[config.mk]
export PLATFORM = asap7
export DESIGN_NAME = pipelined_control_unit
export DESIGN_NICKNAME = d
export VERILOG_FILES = /design/src/rtl/pipelined_control_unit.sv
export SDC_FILE = /design/constraint.sdc
export NUM_CORES = 1
export LEC_CHECK = 0
export BUFFER_PORTS_ARGS = -buffer_cell BUFx4_ASAP7_75t_R
export CORE_ASPECT_RATIO = 2
export CORE_UTILIZATION = 50
export CORNER = BC
export DETAILED_ROUTE_END_ITERATION = 7
export PLACE_DENSITY = 0.76
export SLEW_MARGIN = 20
export SYNTH_ARGS = -nofsm -noshare
export SYNTH_HDL_FRONTEND = slang
export SYNTH_SLANG_ARGS = --single-unit
[constraint.sdc]
# times in ps, capacitances in fF
create_clock -name Clk -period 390 [get_ports Clk]
set_input_delay 78 -clock Clk [delete_from_list [all_inputs] [get_ports Clk]]
set_output_delay 78 -clock Clk [all_outputs]
set_load 10 [all_outputs]
[src/rtl/pipelined_control_unit.sv]
// pipelined_control_unit
//   Main controller for the 5-stage MIPS datapath. Decodes the ID-stage opcode
//   into EX/M/WB/Jump control bundles and carries them through the ID/EX,
//   EX/MEM and MEM/WB control registers. Also detects load-use hazards and
//   stalls for LOADUSE_STALL cycles. It flushes on a taken branch (resolved
//   in MEM) and on an ID-stage jump.
//
// Handshake: none. This is a lock-step pipeline. Stall holds PC and IF/ID
//   upstream. FlushIFID zeroes the IF/ID instruction register upstream.
//
// Ports:
//   Clk          in   rising-edge clock
//   Rst_n        in   asynchronous active-low reset
//   OpCode       in   IF/ID instruction [31:26]
//   Rs           in   IF/ID instruction [25:21]
//   Rt           in   IF/ID instruction [20:16]
//   BranchTaken  in   branch resolved taken in MEM stage
//   EX           out  ID/EX bundle  {shsb[1:0], ALUOp[3:0], ALUSrc, RegDst[1:0]}
//   M            out  EX/MEM bundle {Branch, MemRead, MemWrite, SpecBranch, BNE}
//   WB           out  MEM/WB bundle {lblh, MemToReg[1:0], RegWrite}
//   Jump         out  ID-stage jump, suppressed while stalling
//   Stall        out  hold PC and IF/ID
//   FlushIFID    out  zero the IF/ID instruction
module pipelined_control_unit #(
    parameter int REG_AW        = 5,
    parameter int LOADUSE_STALL = 1,   // legal range 1..3
    parameter int R0_IGNORE     = 1
) (
    input  logic              Clk,
    input  logic              Rst_n,
    input  logic [5:0]        OpCode,
    input  logic [REG_AW-1:0] Rs,
    input  logic [REG_AW-1:0] Rt,
    input  logic              BranchTaken,
    output logic [8:0]        EX,
    output logic [4:0]        M,
    output logic [3:0]        WB,
    output logic              Jump,
    output logic              Stall,
    output logic              FlushIFID
);

    // Value loaded into the stall counter on a fresh hazard. The hazard cycle
    // itself is the first bubble, so the counter covers the remaining ones.
    localparam logic [1:0] STALL_RELOAD = 2'(LOADUSE_STALL - 1);

    // ---------------- ID-stage decode ----------------
    logic [8:0] dec_ex;
    logic [4:0] dec_m;
    logic [3:0] dec_wb;
    logic       dec_jump;
    logic       uses_rt;

    always_comb begin
        dec_ex   = '0;
        dec_m    = '0;
        dec_wb   = '0;
        dec_jump = 1'b0;
        uses_rt  = 1'b0;
        case (OpCode)
            6'b000000: begin  // R-type
                dec_ex  = 9'b00_0000_0_01;
                dec_wb  = 4'b0_01_1;
                uses_rt = 1'b1;
            end
            6'b000001: begin  // BGEZ / BLTZ
                dec_ex = 9'b00_0010_1_00;
                dec_m  = 5'b10010;
            end
            6'b000010: begin  // J
                dec_jump = 1'b1;
            end
            6'b000011: begin  // JAL: writes the link register
                dec_ex   = 9'b00_0000_0_10;
                dec_wb   = 4'b0_10_1;
                dec_jump = 1'b1;
            end
            6'b000100: begin  // BEQ
                dec_ex  = 9'b00_0001_0_00;
                dec_m   = 5'b10000;
                uses_rt = 1'b1;
            end
            6'b000101: begin  // BNE
                dec_ex  = 9'b00_0001_0_00;
                dec_m   = 5'b10001;
                uses_rt = 1'b1;
            end
            6'b000110: begin  // BLEZ
                dec_ex = 9'b00_0011_0_00;
                dec_m  = 5'b10010;
            end
            6'b000111: begin  // BGTZ
                dec_ex = 9'b00_0100_0_00;
                dec_m  = 5'b10010;
            end
            6'b001000: begin  // ADDI
                dec_ex = 9'b00_0101_1_00;
                dec_wb = 4'b0_01_1;
            end
            6'b001010: begin  // SLTI
                dec_ex = 9'b00_0111_1_00;
                dec_wb = 4'b0_01_1;
            end
            6'b001100: begin  // ANDI
                dec_ex = 9'b00_1000_1_00;
                dec_wb = 4'b0_01_1;
            end
            6'b001101: begin  // ORI
                dec_ex = 9'b00_1001_1_00;
                dec_wb = 4'b0_01_1;
            end
            6'b001110: begin  // XORI
                dec_ex = 9'b00_1010_1_00;
                dec_wb = 4'b0_01_1;
            end
            6'b011100: begin  // MUL
                dec_ex  = 9'b00_1011_0_01;
                dec_wb  = 4'b0_01_1;
                uses_rt = 1'b1;
            end
            6'b100000: begin  // LB
                dec_ex = 9'b00_0101_1_00;
                dec_m  = 5'b01000;
                dec_wb = 4'b0_11_1;
            end
            6'b100001: begin  // LH
                dec_ex = 9'b00_0101_1_00;
                dec_m  = 5'b01000;
                dec_wb = 4'b1_11_1;
            end
            6'b100011: begin  // LW
                dec_ex = 9'b00_0101_1_00;
                dec_m  = 5'b01000;
                dec_wb = 4'b0_00_1;
            end
            6'b101000: begin  // SB
                dec_ex  = 9'b10_0101_1_00;
                dec_m   = 5'b00100;
                uses_rt = 1'b1;
            end
            6'b101001: begin  // SH
                dec_ex  = 9'b01_0101_1_00;
                dec_m   = 5'b00100;
                uses_rt = 1'b1;
            end
            6'b101011: begin  // SW
                dec_ex  = 9'b00_0101_1_00;
                dec_m   = 5'b00100;
                uses_rt = 1'b1;
            end
            default: ;        // illegal opcode: safe all-zero bubble
        endcase
    end

    // ---------------- pipeline control registers ----------------
    logic [8:0]        id_ex_ex;
    logic [4:0]        id_ex_m;
    logic [3:0]        id_ex_wb;
    logic [REG_AW-1:0] id_ex_dst_rt;
    logic [4:0]        ex_mem_m;
    logic [3:0]        ex_mem_wb;
    logic [3:0]        mem_wb_wb;
    logic [1:0]        stall_cnt;

    // ---------------- hazard detection ----------------
    logic load_in_ex;
    logic dst_ok;
    logic hz;

    assign load_in_ex = id_ex_m[3];
    assign dst_ok     = (R0_IGNORE == 0) || (id_ex_dst_rt != '0);
    assign hz         = load_in_ex && dst_ok &&
                        ((id_ex_dst_rt == Rs) || (uses_rt && (id_ex_dst_rt == Rt)));

    // A taken branch squashes the stalled instruction anyway, so it wins.
    assign Stall     = ~BranchTaken & (hz | (stall_cnt != 2'd0));
    assign Jump      = dec_jump & ~Stall;
    assign FlushIFID = BranchTaken | Jump;

    assign EX = id_ex_ex;
    assign M  = ex_mem_m;
    assign WB = mem_wb_wb;

    always_ff @(posedge Clk or negedge Rst_n) begin
        if (!Rst_n) begin
            id_ex_ex     <= '0;
            id_ex_m      <= '0;
            id_ex_wb     <= '0;
            id_ex_dst_rt <= '0;
            ex_mem_m     <= '0;
            ex_mem_wb    <= '0;
            mem_wb_wb    <= '0;
            stall_cnt    <= '0;
        end else begin
            if (BranchTaken) begin
                stall_cnt <= 2'd0;
            end else if (hz && (stall_cnt == 2'd0)) begin
                stall_cnt <= STALL_RELOAD;
            end else if (stall_cnt != 2'd0) begin
                stall_cnt <= stall_cnt - 2'd1;
            end

            // Bubble into EX while stalling or squashing a wrong-path fetch.
            if (BranchTaken || Stall) begin
                id_ex_ex     <= '0;
                id_ex_m      <= '0;
                id_ex_wb     <= '0;
                id_ex_dst_rt <= '0;
            end else begin
                id_ex_ex     <= dec_ex;
                id_ex_m      <= dec_m;
                id_ex_wb     <= dec_wb;
                id_ex_dst_rt <= Rt;
            end

            // The branch itself sits in MEM; everything younger is squashed.
            if (BranchTaken) begin
                ex_mem_m  <= '0;
                ex_mem_wb <= '0;
            end else begin
                ex_mem_m  <= id_ex_m;
                ex_mem_wb <= id_ex_wb;
            end

            mem_wb_wb <= ex_mem_wb;
        end
    end

endmodule

Word level (Yosys, flattened, before mapping). Index checks and enable logic that the tools add are counted.

Input bits: 19. Register bits: 38. Output and inout bits: 21.

Equal/unequal tests: 21. Bitwise gates (word level): 6. Reduce and logical (&&, ||, !) cells: 19. Add/subtract/negate cells: 1. Multiplexer cells: 14.

Operator list (count): $pmux W9 S14 (1); $eq A6 B6 Y1 const B (6); $eq A6 B4 Y1 const B (5); $pmux W5 S5 (1); $eq A6 B3 Y1 const B (4); $pmux W4 S5 (1); $mux W5 (3); $reduce_or A7 Y1 (2); $eq A6 B2 Y1 const B (2); $eq A5 B5 Y1 (2); $mux W9 (1); $reduce_or A3 Y1 (3); $mux W4 (2); $eq A6 B1 Y1 const B (1); $eq A6 B5 Y1 const B (1); $logic_not A6 Y1 (1); $mux W2 (3); $reduce_bool A5 Y1 (1); $reduce_or A5 Y1 (1); $logic_and A1 B1 Y1 (4); $reduce_or A2 Y1 (2); $reduce_bool A3 Y1 (1); $and A1 B1 Y1 (2); $logic_not A2 Y1 (1); other kinds (6) (10).

Longest topological paths before layout. Gate-level depths: netlist of run 1.

Word-level depth: 11. Gate-level depth with buffers: 8. Gate-level depth less buffers: 6.

Worst setup path after synthesis of run 1. OpenSTA, ideal clock, no wires.

Kind: input -> output. Start: input OpCode[1]. End: output Stall. Path buffers: 1. Slack: 88.8 ps. Cell stages on the path: 7. Data required time: 312.0 ps. Data arrival time: 223.2 ps. Cell sequence: BUFx4f -> NOR2x2 -> OA211x2 -> AOI21x1 -> AO21x2 -> AND4x1 -> NOR2x1.

Cells in the longest elaborated chain, start to end: 8. Elaborated cells between the ends (all ways): 14. Classes of those cells: 6 x eq/ne; 1 x mux; 2 x bitwise; 5 x reduce/logical.

RTL lines: start, declared (RTL line 31) `input logic [5:0] OpCode,`; $eq A6 B6 Y1, or another cell as far along (RTL line 60) `case (OpCode)`; $reduce_or A7 Y1 (no source line) (*); $mux W1 (*) (RTL line 60); $logic_and A1 B1 Y1 (*) (RTL line 173) `((id_ex_dst_rt == Rs) || (uses_rt && (id_ex_dst_rt == Rt)));`; $logic_or A1 B1 Y1 (*) (RTL line 173); $logic_and A1 B1 Y1 (*) (RTL line 172) `assign hz = load_in_ex && dst_ok &&`; $or A1 B1 Y1 (*) (RTL line 176) `assign Stall = ~BranchTaken & (hz | (stall_cnt != 2'd0));`; $and A1 B1 Y1 (*) (RTL line 176); end, declared (RTL line 39) `output logic Stall,`.

Mark *: on every way between the ends. The rest lies on a longest branch, timed or not.

Final worst setup path of run 1.
Start: input OpCode[5]. End: output Jump.

Cells in the longest elaborated chain, start to end: 10. Elaborated cells between the ends (all ways): 20. Classes of those cells: 8 x eq/ne; 2 x mux; 4 x bitwise; 6 x reduce/logical.

RTL lines: $eq A6 B6 Y1, or another cell as far along (RTL line 60); $reduce_or A7 Y1 (no source line); $mux W1 (RTL line 60); $logic_and A1 B1 Y1 (RTL line 173); $logic_or A1 B1 Y1 (RTL line 173); $logic_and A1 B1 Y1 (RTL line 172); $or A1 B1 Y1 (RTL line 176); $and A1 B1 Y1 (RTL line 176); $not A1 Y1 (RTL line 177) `assign Jump = dec_jump & ~Stall;`; $and A1 B1 Y1 (*) (RTL line 177); end, declared (RTL line 38) `output logic Jump,`.

Marked as above.

==> results.txt, run 1 <==
RePlAce Congestion: 0.496
Slowest CP cell: OA211x2
Mapped cell area: 29.0 um^2
Status: completed
Ys flop type: DFFASRHQNx1
CP Max Fanout: 15
Hold crit path type: register to register
Crit Path Category: primary input to output pin
Via density: 5.34
Nets: 289
Dpl cells: 341
Power Dens Cells: 6640 nW/um^2
Antenna Cells: 0
Via Count: 1859
CTS tree: done
Finished Layout Cells: 348
Global routing's busiest layer: M3
Crit-path cells: BUFx4, INVx1, OA211x2, AOI21x1, AO21x2, AND4x1, OA21x2, BUFx4
Die width: 7.38 um
Antenna Violating Nets Remaining: 0
Post-CTS Hold Buffers: 0
Cells after synthesis: 195
M2 usage: 10.7%
Startpoint types: primary input
Worst path max stage delay: 35 ps
Post-synthesis cell type count: 38
Place WS: 50.2 ps
Crit path required time: 312 ps
Reg clk slew, reported paths: 25 ps
Worst setup EP type: output pin
Yosys top cell by area: DFFASRHQNx1
Dpl hpwl: 371 um
Pins Over Slew Limit: 0
Avg Cell Area, Syn: 0.148 um^2
Slew headroom: 78.3%
Number of I/O pins: 40
Peak VDD IR: 3910 uV
Period utilization: 87.4%
Area share of the largest cell type after synthesis: 49.7%
CTS Sinks: 38
Placement Rows: 39
Number of fill cells: 299
Root buf cell: BUFx2
Area grow syn2layout: 27.4%
Synth Register Bits: 38
Min setup slack post-route: 49.0 ps
Die height: 12.8 um
Grt ovf: 0
PortBufs: 39
Static leakage: 17.8 nW
Worst-Margin Slew: 69.3 ps
Average wire per standard cell: 1.32 um
Residual DRC: 0
Worst EP arrival: 263 ps
First drt pass iteration count: 2
Setup repair bufs after CTS: 0
Aggregate global-route resource usage: 6.70%
Worst-Skew Late Latency: 38 ps
Ys Warns: 1
Fraction of layout cells with a size suffix above 1: 35.2%
Final hold violation count: 0
First-pass GRT wire length: 796 um
Total CTS buffers: 5
Setup TNS: 0 ps
H-tree depth: 2
Final min period: 341 ps
GR Util M4: 2.68%
Wirelength, routed: 459 um
RSZ-0062 raised after global routing: false
Max_cap viols: 0
Largest net degree at the start of global routing: 39
Post-Route Skew: 3.37 ps
Vias in the first global route: 1890
Sequential element share of the synthesized area: 49.7%
Die area: 94.2 um^2
Post-synthesis async set-or-reset flop share: 100%
DRC marker count from the first detailed-route iteration: 42
Starting Density: 51.4%
Setup violators final: 0
Clock tree buffer depth: 2
Synth top area cells: DFFASRHQNx1, XOR2x2, AND3x1
FMAX: 2930 MHz
GR M3 Demand/Resource: 15.7%
CTS resizes: 0
Core area: 56.3 um^2
Cell mode on critical path: BUFx4
## worst paths after layout
check,start,to,slack [ps],depth (start not counted)
max in group asynchronous,Rst_n,id_ex_dst_rt[3],324,1
hold / removal,id_ex_m[1],M[1],30,1
hold reg to reg,id_ex_m[1],M[1],30,1
setup / recovery,OpCode[5],Jump,49,8
min in group asynchronous,Rst_n,WB[2],47,1
setup reg to reg,id_ex_dst_rt[0],id_ex_m[0],179,6
## metrics by stage
step / total power [mW] / hold slack (ps) / util (%) / instance area, um^2
global route: 0.253 / 31.5 / 65.5 / 36.9
CTS: 0.247 / 30.8 / 65.5 / 36.9
global placement: 0.150 / 31.2 / 64.1 / 36.1
finish: 0.245 / 30.1 / 65.5 / 36.9
floorplan: 0.137 / 30.8 / - / 30.6
detailed placement: 0.150 / 31.5 / 64.1 / 36.1
## power breakdown
part / internal (mW) / switching, mW
logic: 0.0256 / 0.0315
registers: 0.0881 / 0.00210
clock network: 0.0518 / 0.0459
## critical path: cells and delay by family
kind / cells / cell delay, ps
buf+inv: 3 / 67
simple gates: 1 / 28
compound gates: 4 / 87
## cell usage in the layout (no fill, tap or decap), drive strengths merged
| cell | n |
|---|---|
| XOR2 | 10 |
| XNOR2 | 1 |
| AO22 | 2 |
| INV | 34 |
| AO32 | 2 |
| NAND2 | 6 |
| OR5 | 1 |
| AO21 | 12 |
| AOI21 | 1 |
| TIEHI | 38 |
| DFFASRHQN | 38 |
| MAJ | 1 |
| OA21 | 7 |
| AND5 | 2 |
| OA211 | 2 |
| OA222 | 1 |
| AND3 | 24 |
| AND4 | 5 |
| OAI21 | 2 |
| OR3 | 5 |
| BUF | 46 |
| OR2 | 1 |
| NOR2 | 15 |
| AOI211 | 1 |
| NAND3 | 1 |
| AND2 | 12 |
## synth_stat cells (all sizes together), types with 5 or more instances
master,count
NAND2,6
INV,34
AO21,12
OA21,7
NOR2,15
AND3,24
AND2,12
OR3,5
XOR2,10
AND4,5
BUF,8
DFFASRHQN,38
## cells by family (layout without fill, tap and decap cells)
logic type / after synthesis / after routing / synth area share, %
compound gates: 30 / 30 / 11.1
xor+xnor: 11 / 11 / 6.09
simple gates: 72 / 72 / 24.5
other cells: 1 / 38 / 0.151
buf+inv: 42 / 80 / 7.96
fa+ha+maj: 1 / 1 / 0.453
flops: 38 / 38 / 49.7
## layer usage
| layer | wire length (um) | vias to the layer above |
|---|---|---|
| M2 | 131 | 1015 |
| M7 | 0 | - |
| M3 | 270 | 73 |
| M5 | 21 | 0 |
| M1 | - | 744 |
| M4 | 36 | 27 |
| M6 | 0 | 0 |
## registers in the layout, indices dropped and copies added, names as in the netlist
| name | count |
|---|---|
| EX | 9 |
| M | 5 |
| WB | 4 |
| ex_mem_wb | 4 |
| id_ex_dst_rt | 5 |
| id_ex_m | 5 |
| id_ex_wb | 4 |
| stall_cnt | 2 |
## final cells by class
| class | count | area [um^2] | share of cell area (%) |
|---|---|---|---|
| well taps | 78 | 2.27 | 6.17 |
| repair buffers | 39 | 3.98 | 10.8 |
| tie cells | 38 | 1.66 | 4.51 |
| multi-input cells | 114 | 12.2 | 33.1 |
| inverters | 34 | 1.53 | 4.15 |
| clock buffers | 7 | 0.831 | 2.25 |
| flip-flops and latches | 38 | 14.4 | 39.1 |
Power figures use the tool's default switching activity.
==> run 2: changes to the inputs <==
==> constraint.sdc (replaced) <==
# times in ps, capacitances in fF
create_clock -name Clk -period 390 [get_ports Clk]
set_input_delay 39 -clock Clk [delete_from_list [all_inputs] [get_ports Clk]]
set_output_delay 39 -clock Clk [all_outputs]
set_load 10 [all_outputs]
==> results.txt, run 2 (synthesis gave the netlist of run 1 again) <==
CP Launch Point: id_ex_dst_rt[3]
CP Max Fanout: 7
GR Util M4: 2.40%
Static leakage: 17.8 nW
Startpoint types: register
H-tree depth: 2
Die height: 12.8 um
Core area: 56.3 um^2
Leading cell type in the layout, fill and taps excluded: BUFx4
Worst R2R End: EX[6]
Min setup slack post-route: 98.8 ps
Via density: 5.29
Worst setup EP type: output pin
Max_cap viols: 0
Setup crit end: Jump
Pwr Total: 249 uW
Slew headroom: 79.2%
First drt pass iteration count: 2
Pins Over Slew Limit: 0
Setup slack, reg-to-reg: 177 ps
Most frequent cells in the layout: BUFx4, DFFASRHQNx1, TIEHIx1
Worst-Margin Slew: 66.7 ps
Number of fill cells: 317
Worst-Skew Late Latency: 39 ps
Crit Path Category: register to output pin
Period utilization: 74.7%
RSZ-0062 raised after global routing: false
Antenna Cells: 0
Reg2reg path depth: 6
Die area: 94.2 um^2
PortBufs: 39
Grt ovf: 0
Post-Route Skew: 3.67 ps
Worst EP arrival: 252 ps
Dpl cells: 341
Fraction of layout cells with a size suffix above 1: 35.4%
CTS tree: done
GR M3 Demand/Resource: 15.6%
Place WS: 129 ps
Max reg flops: 9
Hold crit path type: primary input to async pin
Residual DRC: 0
Peak VDD IR: 3780 uV
Global routing's busiest layer: M3
Setup repair bufs after CTS: 0
Dpl hpwl: 373 um
Area grow syn2layout: 27.6%
DRC marker count from the first detailed-route iteration: 49
RePlAce Congestion: 0.497
Die width: 7.38 um
Aggregate global-route resource usage: 6.55%
Average wire per standard cell: 1.31 um
Number of I/O pins: 40
Worst r2r src: id_ex_dst_rt[0]
Starting Density: 51.4%
Clock tree buffer depth: 2
Vias in the first global route: 1865
Antenna Violating Nets Remaining: 0
Wirelength, routed: 458 um
Root buf cell: BUFx2
CTS resizes: 0
FMAX: 3430 MHz
Post-CTS Hold Buffers: 0
Via Count: 1847
Power Dens Cells: 6730 nW/um^2
Setup violators final: 0
Largest net degree at the start of global routing: 39
Setup TNS: 0 ps
CTS Sinks: 38
Total CTS buffers: 5
Reg clk slew, reported paths: 26 ps
Final min period: 291 ps
Placement Rows: 39
Final hold violation count: 0
Status: completed
First-pass GRT wire length: 779 um
M2 usage: 10.1%
Nets: 289
Finished Layout Cells: 349
Crit path required time: 351 ps
-- run 2: cell types whose count changed in the layout (fill, tap and decap cells not counted), sizes merged --
cell,delta
INV,+1
-- run 2: worst min-delay path by stage --
| stage | startpoint | endpoint | cells after the start |
|---|---|---|---|
| final | Rst_n | WB[2] | 1 |
| after global routing | Rst_n | EX[6] | 1 |
| after global placement | ex_mem_wb[2] | WB[2] | 1 |
| after detailed placement | ex_mem_wb[0] | WB[0] | 1 |
| after CTS | Rst_n | EX[3] | 1 |
| after floorplan | Rst_n | EX[0] | 0 |
-- run 2: worst max-delay path, cell delays in order (launching register included) --
cell and delay (ps):
DFFASRHQNx1 54, XOR2x2 30, AND5x1 33, NAND2x1 7, AO21x2 26, AND4x1 19
OA21x2 18, BUFx4 25
-- run 2: layer usage --
metal  wire (um)  part of all wire [%]  up-vias
M7             0                     0        -
M6             0                     0        0
M4            37                   8.1       24
M2           120                    26      985
M1             -                     -      745
M3           278                    61       93
M5            21                   4.6        0
-- run 2: final cells by class --
class | count | area, um^2 | area share, %
Clock buffer | 7 | 0.831 | 2.25
Clock inverter | 1 | 0.0729 | 0.197
Inverter | 34 | 1.53 | 4.14
Multi-Input combinational cell | 114 | 12.2 | 33.0
Sequential cell | 38 | 14.4 | 39.0
Tap cell | 78 | 2.27 | 6.15
Tie cell | 38 | 1.66 | 4.50
Timing Repair Buffer | 39 | 3.98 | 10.8
-- run 2: power by group --
part           switching (mW)  internal, mW  total, mW
Combinational          0.0316        0.0256     0.0572
Clock                  0.0482        0.0532      0.101
Sequential            0.00211        0.0881     0.0902
-- run 2: through the flow --
| stage | cell area (um^2) | hold slack [ps] | util (%) |
|---|---|---|---|
| finish | 37.0 | 8.97 | 65.7 |
| global route | 37.0 | 6.82 | 65.7 |
| floorplan | 30.6 | 22.1 | - |
| global placement | 36.1 | 31.2 | 64.1 |
| CTS | 37.0 | 9.18 | 65.7 |
| detailed placement | 36.1 | 31.3 | 64.1 |
